`config.mk`:
```
export PLATFORM = asap7
export DESIGN_NAME = muldiv_unit
export DESIGN_NICKNAME = d
export VERILOG_FILES = /design/src/rtl/muldiv_pkg.sv /design/src/rtl/muldiv_negate.sv /design/src/rtl/muldiv_unit.sv
export SDC_FILE = /design/constraint.sdc
export NUM_CORES = 1
export LEC_CHECK = 0
export BUFFER_PORTS_ARGS = -buffer_cell BUFx2_ASAP7_75t_R
export CAP_MARGIN = 20
export CORE_MARGIN = 0.5
export CORE_UTILIZATION = 61
export CORNER = TC
export CTS_BUF_LIST = BUFx2_ASAP7_75t_R BUFx4_ASAP7_75t_R BUFx8_ASAP7_75t_R
export CTS_CLUSTER_DIAMETER = 10
export CTS_CLUSTER_SIZE = 30
export DETAILED_ROUTE_END_ITERATION = 16
export GPL_TIMING_DRIVEN = 0
export PLACE_DENSITY = 0.84
export SLEW_MARGIN = 0
export SYNTH_ARGS = -nofsm -noshare
export SYNTH_HDL_FRONTEND = slang
export SYNTH_SLANG_ARGS = --single-unit
```
`constraint.sdc`:
```
# times in ps, capacitances in fF
create_clock -name clk -period 820 [get_ports clk]
set_input_delay 82 -clock clk [delete_from_list [all_inputs] [get_ports clk]]
set_output_delay 82 -clock clk [all_outputs]
set_load 0.5 [all_outputs]
```
`src/rtl/muldiv_pkg.sv`:
```
// Shared encodings for the iterative multiply/divide unit: op codes, FSM states, counter sizing.
// No logic; no latency. No backpressure.
// Imported by muldiv_unit.
package muldiv_pkg;

    localparam logic [1:0] MD_MULTU = 2'b00;
    localparam logic [1:0] MD_MULT  = 2'b01;
    localparam logic [1:0] MD_DIVU  = 2'b10;
    localparam logic [1:0] MD_DIV   = 2'b11;

    typedef enum logic [1:0] {
        MD_IDLE  = 2'd0,
        MD_RUN   = 2'd1,
        MD_FIXUP = 2'd2
    } md_state_t;

    localparam int MD_WIDTH = 32;

    // Must hold WIDTH-1 with room to spare, so it never wraps inside RUN.
    function automatic int md_cnt_w(input int width);
        return $clog2(width) + 1;
    endfunction

    localparam int MD_CNT_W = md_cnt_w(MD_WIDTH);

endpackage

```
`src/rtl/muldiv_negate.sv`:
```
// Conditional two's-complement negate; used for operand magnitudes and result sign fixup.
// Purely combinational, zero latency.
// No backpressure.
module muldiv_negate #(
    parameter int W = 32
) (
    input  logic         en,
    input  logic [W-1:0] x,
    output logic [W-1:0] y
);

    assign y = en ? (~x + 1'b1) : x;

endmodule

```
`src/rtl/muldiv_unit.sv`:
```
// MIPS HI/LO multiply/divide unit, one shift-add / restoring shift-subtract step per clock.
// Latency WIDTH+1 edges from the start edge to the done cycle; SIGNED_MULDIV_EN enables signed ops.
// No backpressure: the core stalls on busy; start and MTHI/MTLO are ignored while busy.
module muldiv_unit
    import muldiv_pkg::*;
#(
    parameter int WIDTH = MD_WIDTH
) (
    input  logic             clk,
    input  logic             rst_n,
    input  logic             start,
    input  logic [1:0]       op,
    input  logic [WIDTH-1:0] a,
    input  logic [WIDTH-1:0] b,
    input  logic             mthi_we,
    input  logic             mtlo_we,
    input  logic [WIDTH-1:0] wdata,
    output logic             busy,
    output logic             done,
    output logic [WIDTH-1:0] hi,
    output logic [WIDTH-1:0] lo
);

    localparam int CNT_W = md_cnt_w(WIDTH);

    md_state_t          state;
    logic [CNT_W-1:0]   cnt;
    logic [2*WIDTH-1:0] acc;
    logic [WIDTH-1:0]   opnd;
    logic               is_div;

    logic [WIDTH-1:0]   a_in;
    logic [WIDTH-1:0]   b_in;
    logic [2*WIDTH-1:0] res;

`ifdef SIGNED_MULDIV_EN
    logic               neg_hi;
    logic               neg_lo;
    logic [2*WIDTH-1:0] prod_fix;
    logic [WIDTH-1:0]   hi_fix;
    logic [WIDTH-1:0]   lo_fix;

    muldiv_negate #(.W(WIDTH))   u_neg_a   (.en(op[0] & a[WIDTH-1]), .x(a), .y(a_in));
    muldiv_negate #(.W(WIDTH))   u_neg_b   (.en(op[0] & b[WIDTH-1]), .x(b), .y(b_in));
    muldiv_negate #(.W(2*WIDTH)) u_neg_prd (.en(neg_lo), .x(acc), .y(prod_fix));
    muldiv_negate #(.W(WIDTH))   u_neg_hi  (.en(neg_hi), .x(acc[2*WIDTH-1:WIDTH]), .y(hi_fix));
    muldiv_negate #(.W(WIDTH))   u_neg_lo  (.en(neg_lo), .x(acc[WIDTH-1:0]), .y(lo_fix));

    assign res = is_div ? {hi_fix, lo_fix} : prod_fix;
`else
    logic unused_op0;
    assign unused_op0 = op[0];
    assign a_in       = a;
    assign b_in       = b;
    assign res        = acc;
`endif

    // Multiply: acc = {partial product, remaining multiplier bits}.
    // Divide:   acc = {partial remainder, dividend bits shifting into quotient}.
    logic [WIDTH:0]     mul_sum;
    logic [WIDTH:0]     div_rem;
    logic [WIDTH:0]     div_diff;
    logic [2*WIDTH-1:0] step_nxt;

    always_comb begin
        mul_sum  = {1'b0, acc[2*WIDTH-1:WIDTH]} + (acc[0] ? {1'b0, opnd} : {(WIDTH+1){1'b0}});
        div_rem  = acc[2*WIDTH-1:WIDTH-1];
        div_diff = div_rem - {1'b0, opnd};
        step_nxt = {mul_sum, acc[WIDTH-1:1]};
        if (is_div) begin
            if (div_diff[WIDTH])
                step_nxt = {div_rem[WIDTH-1:0], acc[WIDTH-2:0], 1'b0};
            else
                step_nxt = {div_diff[WIDTH-1:0], acc[WIDTH-2:0], 1'b1};
        end
    end

    assign busy = (state != MD_IDLE);

    always_ff @(posedge clk or negedge rst_n) begin
        if (!rst_n) begin
            state  <= MD_IDLE;
            cnt    <= '0;
            acc    <= '0;
            opnd   <= '0;
            is_div <= 1'b0;
            done   <= 1'b0;
            hi     <= '0;
            lo     <= '0;
`ifdef SIGNED_MULDIV_EN
            neg_hi <= 1'b0;
            neg_lo <= 1'b0;
`endif
        end else begin
            done <= 1'b0;
            case (state)
                MD_IDLE: begin
                    if (mthi_we) hi <= wdata;
                    if (mtlo_we) lo <= wdata;
                    if (start) begin
                        acc    <= {{WIDTH{1'b0}}, a_in};
                        opnd   <= b_in;
                        is_div <= op[1];
                        cnt    <= '0;
                        state  <= MD_RUN;
`ifdef SIGNED_MULDIV_EN
                        // Divide by zero keeps quotient all ones; remainder follows the dividend.
                        neg_hi <= op[0] & (op[1] ? a[WIDTH-1] : (a[WIDTH-1] ^ b[WIDTH-1]));
                        neg_lo <= op[0] & (a[WIDTH-1] ^ b[WIDTH-1]) & (!op[1] || (b != '0));
`endif
                    end
                end
                MD_RUN: begin
                    acc <= step_nxt;
                    cnt <= cnt + 1'b1;
                    if (cnt == CNT_W'(WIDTH-1)) state <= MD_FIXUP;
                end
                MD_FIXUP: begin
                    {hi, lo} <= res;
                    done     <= 1'b1;
                    state    <= MD_IDLE;
                end
                default: state <= MD_IDLE;
            endcase
        end
    end

endmodule

```
== After elaboration in Yosys (flattened, before gate mapping) ==
Cells that the tools add are included.

* Equality and inequality tests: 7
* Reduce and logical (&&, ||, !) cells: 9
* $add $sub $neg: 3
* Muxes and demuxes: 15

{| class="wikitable"
|+ Operator list
! cell !! number
|-
| 64-bit 2-to-1 mux || 3
|-
| 32-bit case mux with 2 select lines || 2
|-
| 64-bit case mux with 2 select lines || 1
|-
| 32-bit 2-to-1 mux || 3
|-
| 32-bit by 32-bit adder with 33-bit output || 1
|-
| 33-bit by 32-bit subtractor with 33-bit output || 1
|-
| 6-bit case mux with 2 select lines || 1
|-
| 2-bit AND reduction || 5
|-
| 2-bit inequality test (second input constant) || 4
|-
| 6-bit by 1-bit adder with 6-bit output (second input constant) || 1
|-
| 6-bit by 5-bit == test with 1-bit output (second input constant) || 1
|-
| 6-bit 2-to-1 mux || 1
|-
| 2-bit nonzero test || 3
|-
| 2-bit 2-to-1 mux || 2
|-
| 2-bit case mux with 2 select lines || 1
|-
| 2-bit by 1-bit == test with 1-bit output (second input constant) || 1
|-
| 2-bit == test (second input constant) || 1
|-
| 2-bit zero test || 1
|-
| 1-bit 2-to-1 mux || 1
|}

* Logic and storage cells: 42
* Input port bits: 103
* Flip-flop bits (word level): 170

== Longest topological paths before layout ==
Gate-level depths: netlist of run 1.

* Depth after elaboration: 4
* Gate-level depth with buffers: 19
* Depth with buffers taken out: 13

== Worst setup path after synthesis of run 1 ==
OpenSTA, ideal clock, no wires.

* Path type: reg-to-reg
* From: register acc[0]
* To: register acc[55]
* Arrival time: 605.0 ps
* Path buffers: 6
* Required time: 798.6 ps
* Cell stages (with the launch flop): 20
* Slack: 193.6 ps
* Cell sequence: DFFASRHQNx1 -> BUFx3 -> BUFx3 -> BUFx2 -> BUFx3 -> BUFx2 -> BUFx2 -> OR2x2 -> FAx1 -> INVx1 -> AO21x1 -> OA33x2 -> AO22x1 -> AO21x1 -> AO21x1 -> OA21x2 -> OAI21x1 -> AO221x1 -> XOR2x2 -> AO221x1

* Word-level cells in the longest chain between the ends: 4

{| class="wikitable"
|+ Ends and longest elaborated chain
! element !! RTL line !! text
|-
| from (decl) || muldiv_unit.sv:28 || <nowiki>logic [2*WIDTH-1:0] acc;</nowiki>
|-
| from (signal assigned) || muldiv_unit.sv:101 || <nowiki>acc <= {{WIDTH{1'b0}}, a_in};</nowiki>
|-
| from (signal assigned) || muldiv_unit.sv:114 || <nowiki>acc <= step_nxt;</nowiki>
|-
| 32-bit 2-to-1 mux || muldiv_unit.sv:66 || <nowiki>mul_sum = {1'b0, acc[2*WIDTH-1:WIDTH]} + (acc[0] ? {1'b0, opnd} : {(WIDTH+1){1'b0}});</nowiki>
|-
| 32-bit by 32-bit adder with 33-bit output || muldiv_unit.sv:66 ||
|-
| 64-bit 2-to-1 mux || muldiv_unit.sv:70 || <nowiki>if (is_div) begin</nowiki>
|-
| 64-bit case mux with 2 select lines || muldiv_unit.sv:96 || <nowiki>case (state)</nowiki>
|}

Every way passes these cells.
A chain may end at the register's enable or synchronous reset.

== Worst setup path after layout of run 1 ==
* From: register acc[0]
* To: register acc[59]

The elaborated chain is that of the path after synthesis.

==> impl_results.md, run 1 <==
- DRT M2 WL: 1.626 mm
- Nets: a little over 2,000
- Worst Path Required: between 800 and 900 ps
- Seq/Total Area, Yosys: 0.3137
- Routability cong.: around 0.6
- Die footprint: 374.4 sq um
- Row cnt: 67
- Clk buf depth: 2
- Max cap viols: 0
- DR WL M3: around 2.5 mm
- Dominant synthesized flop cell: DFFASRHQNx1
- Worst Tran Pin Value: 100.1 ps
- Fin crit share: 0.8854
- Post-synthesis compound-gate area fraction: 0.2880
- Setup tns final: 0 ps
- Synth warnings: 1
- Synthesized cell area: 205.4 sq um
- Die height: 19.35 microns
- Worst path max stage delay: about 60 ps
- Setup crit start kind: flop
- Area delta synth->final: 14.40%
- # H-tree levels: 4
- Mapped Cells: between 1,500 and 2,000
- # Post-CTS Setup Buffers: 0
- Wire length on M4: about 800 microns
- Post-synthesis simple-gate area fraction: 0.1660
- Cell Area, Placed: 230.2 sq um
- CTS Buf Count: 17
- IO Pins: between 150 and 200
- Crit path cell chain: BUFx3, BUFx3, BUFx2, BUFx3, BUFx2, BUFx2, OR2x2, FAx1, INVx1, AO21x1, OA33x2, AO22x1, AO21x1, AOI211x1, OA21x2, OR3x1, AO21x1, XOR2x2, AO221x1
- Gr ovfl total: 0
- Vias post-DR: between 15,000 and 20,000
- Pins Over Slew Limit: 0
- Post-synth top area share: 0.3137
- Setup Skew: 10.87 ps
- Crit path from: acc[0]
- Total GRT Usage: 0.1658
- Status: completed
- # DRC: 0
- Worst r2r src: acc[0]
- Initial Utilization: 0.6203
- First-pass GRT wire length: about 7.7 mm
- XOR/XNOR share of the synthesized area: 0.1219
- Root buf cell: BUFx4
- Top cells by area, synth: DFFASRHQNx1, AO21x1, XNOR2x2, AND2x2, OAI22x1
- RSZ-0062 raised after global routing: no
- Fin. Hold Viols: 0
- Crit Path Max Fanout: 10
- Crit Path Category: flop to flop
- Vias in the first global route: about 15,000
- Die Wd: 19.35 microns
- Ys async rst share: 1.000
- Slowest stage cell, crit path: DFFASRHQNx1
- # diodes: 0
- Clock Sinks: between 150 and 200
- FMAX: about 1.4 GHz
- Minimum clock period: around 730 ps
- Crit end category: flop
- Count leader, synth: AO21x1
- HPWL after detailed placement: about 3.9 mm
- Post-CTS Resized: 0
- Area leader, netlist: DFFASRHQNx1
- Core area: between 300 and 400 sq um
- 1st-pass router iterations: 4
- Largest net degree at the start of global routing: 53
- Adder-Cell Fraction of Synth Area: 0.02626
- Fin Hold WS: roughly 11 ps
- Clock transition at path regs: 20 ps
- Critical path buffer and inverter count: 7
- Final Setup Violations: 0
- Worst-skew pair later-pin latency: 87 ps
- Relative slew slack: 0.6871
- CTS tree: done
- Family with the most delay on the worst path: buffers and inverters
- Most frequent cells after synthesis: AO21x1, DFFASRHQNx1, INVx1
- First DRT Iteration DRCs: ~470
- Arr. time, crit path: 793 ps
- Largest family of logic cells by synthesized area: compound AO/OA/AOI/OAI gates
- Hold WC Path Type: primary input to async pin
- Hold bufs inserted after CTS: 1
- PortBufs: 167
- Post-route design area: 235.0 sq um
- Per-cell routed wire length: approximately 2.5 microns
- Synth Area per Inst: between 0.1 and 0.15 sq um
- Final ANT Viol Nets: 0
- Synth cell types: 44
- Share of cells above drive strength 1: 0.4298
- Final WL: 5.080 mm
- DR vias/cell: around 8
- Synth Register Bits: 170
-- layout make-up --
| class | instances | area (sq um) |
|---|---|---|
| Tie cell | 170 | 7.436 |
| Clock buffer | 19 | 3.149 |
| Multi-Input combinational cell | 1099 | 123.7 |
| Timing Repair Buffer | 171 | 13.60 |
| Buffer | 135 | 10.73 |
| Clock inverter | 11 | 1.516 |
| Inverter | 147 | 6.474 |
| Sequential cell | 170 | 64.44 |
| Fill cell | 1634 | 96.18 |
| Tap cell | 134 | 3.907 |
-- metal layers --
metal,share of wire,up-vias,global-route usage
M1,-,5837,-
M2,0.32,8945,0.3946
M3,0.50,1548,0.3452
M4,0.16,161,0.04107
M5,0.023,2,0.02814
M6,0,0,0
M7,0,-,0
-- placed cells by master (no fill, tap or decap), types with 23 or more instances in the layout --
| cell type | count |
|---|---|
| AO21x1 | 208 |
| XNOR2x2 | 106 |
| NAND2x1 | 90 |
| OR2x2 | 27 |
| XOR2x2 | 36 |
| MAJx2 | 38 |
| INVx1 | 144 |
| AND2x2 | 116 |
| DFFASRHQNx1 | 170 |
| AO32x1 | 28 |
| AND3x1 | 23 |
| OAI22x1 | 69 |
| OA21x2 | 65 |
| NOR2x1 | 90 |
| OA211x2 | 59 |
| BUFx2 | 278 |
| TIEHIx1 | 170 |
-- state kept, by name, indices dropped and copies added, names as in the netlist --
register,cells
cnt,6
opnd,32
acc,64
done,1
state,2
hi,32
lo,32
is_div,1
-- per-stage QoR --
step / setup slack (ps) / cells / utilization
2_1_floorplan: 193.6 / 1721 / -
3_5_place_dp: 106.6 / 2025 / 0.6952
3_3_place_gp: 109.9 / 2022 / 0.6911
4_1_cts: 101.1 / 2056 / 0.7096
5_1_grt: 81.74 / 2056 / 0.7096
6_report: 93.94 / 2056 / 0.7096
-- cells by family (layout without fill, tap and decap cells) --
group / count (synthesis) / count (layout)
compound gates: 524 / 524
fa+ha+maj: 40 / 40
flops: 170 / 170
xor+xnor: 155 / 155
simple gates: 380 / 380
other cells: 1 / 170
buf+inv: 282 / 483
-- final timing paths --
check,endpoint,slack (ps),depth (start not counted)
worst max-delay path,acc[59],94,19
min in group clk,opnd[26],13,2
worst min register to register,hi[2],74,2
max in group asynchronous,acc[54],663,4
worst min-delay path,acc[5],11,2
worst max register to register,acc[59],94,19
Power of run 1 is not shown: default switching activity piles up to over one toggle a cycle in this logic, so the estimate is an artifact.
==> inputs of run 2 (changes only) <==
--- a/config.mk
+++ b/config.mk
@@ -10,3 +10,3 @@
 export CORE_MARGIN = 0.5
-export CORE_UTILIZATION = 61
+export CORE_UTILIZATION = 65
 export CORNER = TC
@@ -17,3 +17,3 @@
 export GPL_TIMING_DRIVEN = 0
-export PLACE_DENSITY = 0.84
+export PLACE_DENSITY = 0.88
 export SLEW_MARGIN = 0
==> constraint.sdc (replaced) <==
# times in ps, capacitances in fF
create_clock -name clk -period 855 [get_ports clk]
set_input_delay 128.25 -clock clk [delete_from_list [all_inputs] [get_ports clk]]
set_output_delay 128.25 -clock clk [all_outputs]
set_load 0.5 [all_outputs]
==> run 2 against run 1 <==
Utilization rose by 4.5 points; final area fell by 0.17%; flip-flop and latch count did not move; final cell count fell by 0.19%; routed wire length fell by 0.55%.
==> impl_results.md, run 2 (synthesis results as in run 1) <==
- First-pass GRT wire length: 7.705 mm (-0.43%)
- Worst Tran Pin Value: 152.7 ps (+52.58 ps)
- Post-CTS Resized: 0 (unchanged)
- Finished Core Util: 0.7546 (+0.04505)
- # fillers: 1,566 (-4.2%)
- Fin. Hold Viols: 0 (unchanged)
- Minimum clock period: 722.1 ps (-3.946 ps)
- Setup Skew: 7.519 ps (-3.354 ps)
- Final Setup Violations: 0 (unchanged)
- Worst Hold Depth: 2
- Hold bufs inserted after CTS: 0 (-1)
- Final ANT Viol Nets: 0 (unchanged)
- Gr ovfl total: 0 (unchanged)
- Worst-skew pair later-pin latency: 86 ps (about the same)
- # diodes: 0 (unchanged)
- DR WL M3: 2.540 mm (-0.31%)
- # Post-CTS Setup Buffers: 0 (unchanged)
- Max layer used: M6
- Die footprint: 352.5 sq um (-5.8%)
- Clock transition at path regs: 25 ps (+4 ps)
- Fin crit share: 0.8446 (-0.04086)
- Status: completed
- Row cnt: 65 (-3.0%)
- Worst path max stage delay: 62 ps (+2 ps)
- Initial Utilization: 0.6608 (+0.04053)
- Core area: 310.8 sq um (-6.1%)
- HPWL after detailed placement: 3.883 mm (-1.4%)
- Crit Path Category: flop to flop
- Commonest cells after routing, fill and taps aside: BUFx2, AO21x1, DFFASRHQNx1, TIEHIx1, INVx1
- Hold WC Path Type: primary input to flop
- Per-cell routed wire length: 2.462 microns (-0.36%)
- # DRC: 0 (unchanged)
- Clock Sinks: 170 (unchanged)
- # H-tree levels: 4 (unchanged)
- 1st-pass router iterations: 6 (+2)
- Clk buf depth: 2 (unchanged)
- Worst Path Required: 920 ps (+33 ps)
- Largest net degree at the start of global routing: 70 (+32%)
- R2R depth: 19 (unchanged)
- IO Pins: 169 (unchanged)
- Routability cong.: 0.6261 (+2.0%)
- Vias post-DR: 16,654 (+0.98%)
- Nets: 2,014 (-0.099%)
- Arr. time, crit path: 787 ps (-6 ps)
- Setup tns final: 0 ps (unchanged)
- Pins Over Slew Limit: 0 (unchanged)
- CTS tree: done
- Vias in the first global route: 14,924 (+1.4%)
- Max reg flops: 64 (unchanged)
- Die Wd: 18.78 microns (-3.0%)
- Crit end category: flop
- Max cap viols: 0 (unchanged)
- Total GRT Usage: 0.1756 (+0.009827)
- Flop2flop setup slack: 133 ps (+39 ps)
- Most common cell after layout, fill and taps aside: BUFx2
- Crit Path Max Fanout: 10 (unchanged)
- PortBufs: 167 (unchanged)
- DRT M2 WL: 1.555 mm (-4.4%)
- RSZ-0062 raised after global routing: no
- Top reg by flops: acc
- Setup crit start kind: flop
- Crit path cell chain: BUFx3, BUFx3, BUFx2, BUFx3, BUFx2, BUFx2, OR2x2, FAx1, INVx1, AO21x1, OA33x2, AO22x1, AO21x1, AOI211x1, OA21x2, OR3x1, AO21x1, XOR2x2, AO221x1
- Root buf cell: BUFx4
- Slowest stage cell, crit path: DFFASRHQNx1
- Final WL: 5.052 mm (-0.55%)
- Relative slew slack: 0.5228 (-0.1643)
- Wire length on M4: 849 microns (+7.6%)
- Share of cells above drive strength 1: 0.4298 (unchanged)
- CTS Buf Count: 17 (unchanged)
- Area delta synth->final: 14.20%
- Die height: 18.78 microns (-3.0%)
- DR vias/cell: 8.116 (+1.2%)
- FMAX: 1.385 GHz (+0.55%)
- First DRT Iteration DRCs: 460 (-2.5%)
-- run 2: area by class of cell --
type	instances	area, sq um	share of cell area
Multi-Input combinational cell	1099	123.7	0.5274
Inverter	147	6.474	0.02760
Timing Repair Buffer	169	12.98	0.05532
Sequential cell	170	64.44	0.2747
Tap cell	130	3.791	0.01616
Clock buffer	19	3.047	0.01299
Tie cell	170	7.436	0.03170
Clock inverter	13	1.954	0.008329
Buffer	135	10.73	0.04575
-- run 2: critical path, delay by kind of cell, from the launching register on --
kind	cells	cell delay, ps
XOR/XNOR	1	33
AND/OR/NAND/NOR	2	71
flip-flops	1	62
buffers and inverters	7	282
AO/OA/AOI/OAI	8	225
adder cells (fa/ha/maj)	1	23
-- run 2: routing by layer --
layer | vias to the layer above | GRT usage
M1 | 5836 | -
M2 | 8991 | 0.4169
M3 | 1642 | 0.3655
M4 | 181 | 0.04678
M5 | 4 | 0.02788
M6 | 0 | 0
M7 | - | 0
-- run 2: path summary, 6_finish.rpt --
kind,startpoint,endpoint
min in group asynchronous,rst_n,lo[7]
max in group asynchronous,rst_n,acc[53]
min reg2reg,hi[17],hi[17]
min,op[1],is_div
max reg2reg,acc[0],acc[59]
max,acc[0],acc[59]
-- run 2: metrics by stage --
stage	hold slack [ps]	instance area, sq um	worst slack [ps]	std cells
after floorplan	72.50	212.8	228.6	1721
after global placement	74.76	228.8	147.9	2018
after detailed placement	74.74	229.6	142.1	2020
after CTS	60.89	234.6	139.8	2052
after global routing	56.74	234.6	121.6	2052
final	61.04	234.6	132.9	2052
Power of run 2 is left out for the same reason.
==> inputs of run 3 (changes only) <==
ABC_AREA = 1   (was default)
CORE_UTILIZATION = 62   (was 65)
PLACE_DENSITY = 0.84   (was 0.88)
clock period = 690 ps   (was 855 ps; I/O delays follow)
==> run 3 against run 2 <==
Sequential share of layout area shrank 3.3 points; highest routed layer is now M7; synthesized cell count is 26% higher; clock skew is 1.2 ps lower.
==> impl_results.md, run 3 <==
- Nets: 2,414 (+20%)
- Synth Register Bits: 170 (unchanged)
- Share of cells above drive strength 1: 0.2567 (-0.1731)
- IO Pins: 169 (unchanged)
- 1st-pass router iterations: 6 (unchanged)
- Relative slew slack: 0.4219 (-0.1009)
- Multi-input logic area: 148.7 sq um (+20%)
- Levels on crit path: 14 (-5)
- RSZ-0062 raised after global routing: no
- Crit path cell chain: INVx1, NOR2x1, FAx1, INVx1, AOI21x1, OAI21x1, OAI21x1, NAND2x1, AOI21x1, OAI21x1, NAND2x2, BUFx2, AOI211x1, OAI21x1
- Slowest stage cell, crit path: DFFASRHQNx1
- Post-CTS Resized: 0 (unchanged)
- First-pass GRT wire length: 9.060 mm (+18%)
- Max reg flops: 64 (unchanged)
- Most frequent cells after synthesis: INVx1, NOR2x1, NAND2x1
- R2R depth: 14 (-5)
- Top cells by area, synth: DFFASRHQNx1, NOR2x1, AOI21x1, NAND2x1, OAI21x1
- Wire length on M4: 875 microns (+3.1%)
- Final ANT Viol Nets: 0 (unchanged)
- Most common cell after layout, fill and taps aside: INVx1
- Clk buf depth: 2 (unchanged)
- Critical path buffer and inverter count: 3 (-4)
- Die height: 20.52 microns (+9.3%)
- Hold bufs inserted after CTS: 0 (unchanged)
- Total GRT Usage: 0.1712 (-0.004394)
- Register area: 64.44 sq um (unchanged)
- Max layer used: M7
- Fin crit share: 0.7628 (-0.08175)
- First DRT Iteration DRCs: 407 (-12%)
- Worst-skew pair later-pin latency: 90 ps (+3 ps)
- Gr ovfl total: 0 (unchanged)
- Synth Area per Inst: 0.1210 sq um (-8.5%)
- Crit Path Max Fanout: 10 (unchanged)
- Row cnt: 72 (+11%)
- Die Wd: 20.52 microns (+9.3%)
- Mapped Cells: 1,952 (+26%)
- # fillers: 2,038 (+30%)
- FMAX: 1.900 GHz (+37%)
- CTS tree: done
- Final Setup Violations: 0 (unchanged)
- Routability cong.: 0.6617 (+5.7%)
- DR vias/cell: 7.760 (-4.4%)
- Pins Over Slew Limit: 0 (unchanged)
- Fin. Hold Viols: 0 (unchanged)
- Root buf cell: BUFx4
- Clock Sinks: 170 (unchanged)
- HPWL after detailed placement: 4.884 mm (+26%)
- Final WL: 5.993 mm (+19%)
- # DRC: 0 (unchanged)
- Family with the most delay on the worst path: compound AO/OA/AOI/OAI gates
- Crit Path Category: flop to flop
- Synth warnings: 1 (unchanged)
- Commonest cells after routing, fill and taps aside: INVx1, NOR2x1, BUFx2
- Worst Path Required: 757 ps (-163 ps)
- Status: completed
- Setup tns final: 0 ps (unchanged)
- Worst Tran Pin Value: 185.0 ps (+32.29 ps)
- Worst path max stage delay: 67 ps (+4 ps)
- Post-synth top area share: 0.2728 (-0.04097)
- Arr. time, crit path: 593 ps (-194 ps)
- Per-cell routed wire length: 2.430 microns (-1.3%)
- Ys async rst share: 1.000 (unchanged)
- Synth cell types: 37 (-16%)
- Count leader, synth: INVx1
- Seq/Total Area, Yosys: 0.2728 (-0.04097)
- # Post-CTS Setup Buffers: 0 (unchanged)
- CTS Buf Count: 17 (unchanged)
- DR WL M3: 3.003 mm (+18%)
- # diodes: 0 (unchanged)
- Top reg by flops: acc
- Max cap viols: 0 (unchanged)
- PortBufs: 167 (unchanged)
- Core area: 377.9 sq um (+22%)
- Hold WC Path Type: primary input to async pin
- Setup crit start kind: flop
- Cell repeated most along the worst path: OAI21x1
- Vias in the first global route: 17,062 (+14%)
- Crit end category: flop
- Setup Skew: 6.295 ps (-1.225 ps)
- Die footprint: 421.1 sq um (+19%)
- Minimum clock period: 526.4 ps (-195.8 ps)
- # H-tree levels: 4 (unchanged)
- Area leader, netlist: DFFASRHQNx1
- Clock transition at path regs: 22 ps (-3 ps)
- Largest net degree at the start of global routing: 73 (+4.3%)
- Vias post-DR: 19,135 (+15%)
- Initial Utilization: 0.6252 (-0.03563)
- DRT M2 WL: 1.963 mm (+26%)
- Area delta synth->final: 12.66%
- Dominant synthesized flop cell: DFFASRHQNx1
- Synthesized cell area: 236.3 sq um (+15%)
run 3: cells by family after synthesis:
kind of cell / count (synthesis) / share of synthesized area
adder cells (fa/ha/maj): 2 / 0.001728
XOR/XNOR: 100 / 0.06813
AO/OA/AOI/OAI: 644 / 0.3137
AND/OR/NAND/NOR: 632 / 0.2457
buffers and inverters: 403 / 0.09775
flip-flops: 170 / 0.2728
other: 1 / 0.0001851
run 3: layer usage:
metal | track usage | vias to the layer above
M5 | 0.03366 | 2
M4 | 0.05330 | 203
M1 | - | 6943
M3 | 0.3505 | 1703
M7 | 0 | -
M2 | 0.4008 | 10282
M6 | 0 | 2
run 3: per-stage QoR:
step	utilization	cells	worst slack [ps]	instance area, sq um	hold WS, ps
after floorplan	-	2121	259.7	243.6	68.85
after global placement	0.6880	2432	184.0	260.0	70.63
after detailed placement	0.6905	2434	177.9	260.9	71.50
after CTS	0.7043	2466	174.2	266.2	23.63
after global routing	0.7043	2466	145.6	266.2	15.42
final	0.7043	2466	163.6	266.2	17.66
run 3: worst paths after layout:
check / startpoint / to / slack, ps
worst min register to register: cnt[3] / cnt[3] / 72
max in group asynchronous: rst_n / acc[9] / 473
min in group clk: b[30] / opnd[30] / 33
worst max register to register: acc[31] / acc[50] / 164
worst max-delay path: acc[31] / acc[50] / 164
worst min-delay path: rst_n / opnd[23] / 18
run 3: cell type report:
| type | instances | share of cell area |
|---|---|---|
| multi-input combinational | 1378 | 0.5586 |
| sequential | 170 | 0.2421 |
| timing repair buffer | 169 | 0.04919 |
| inverter | 290 | 0.04848 |
| buffer | 113 | 0.03829 |
| tie | 170 | 0.02794 |
| tap | 144 | 0.01578 |
| clock buffer | 19 | 0.01145 |
| clock inverter | 13 | 0.008162 |
Power of run 3 is left out for the same reason.
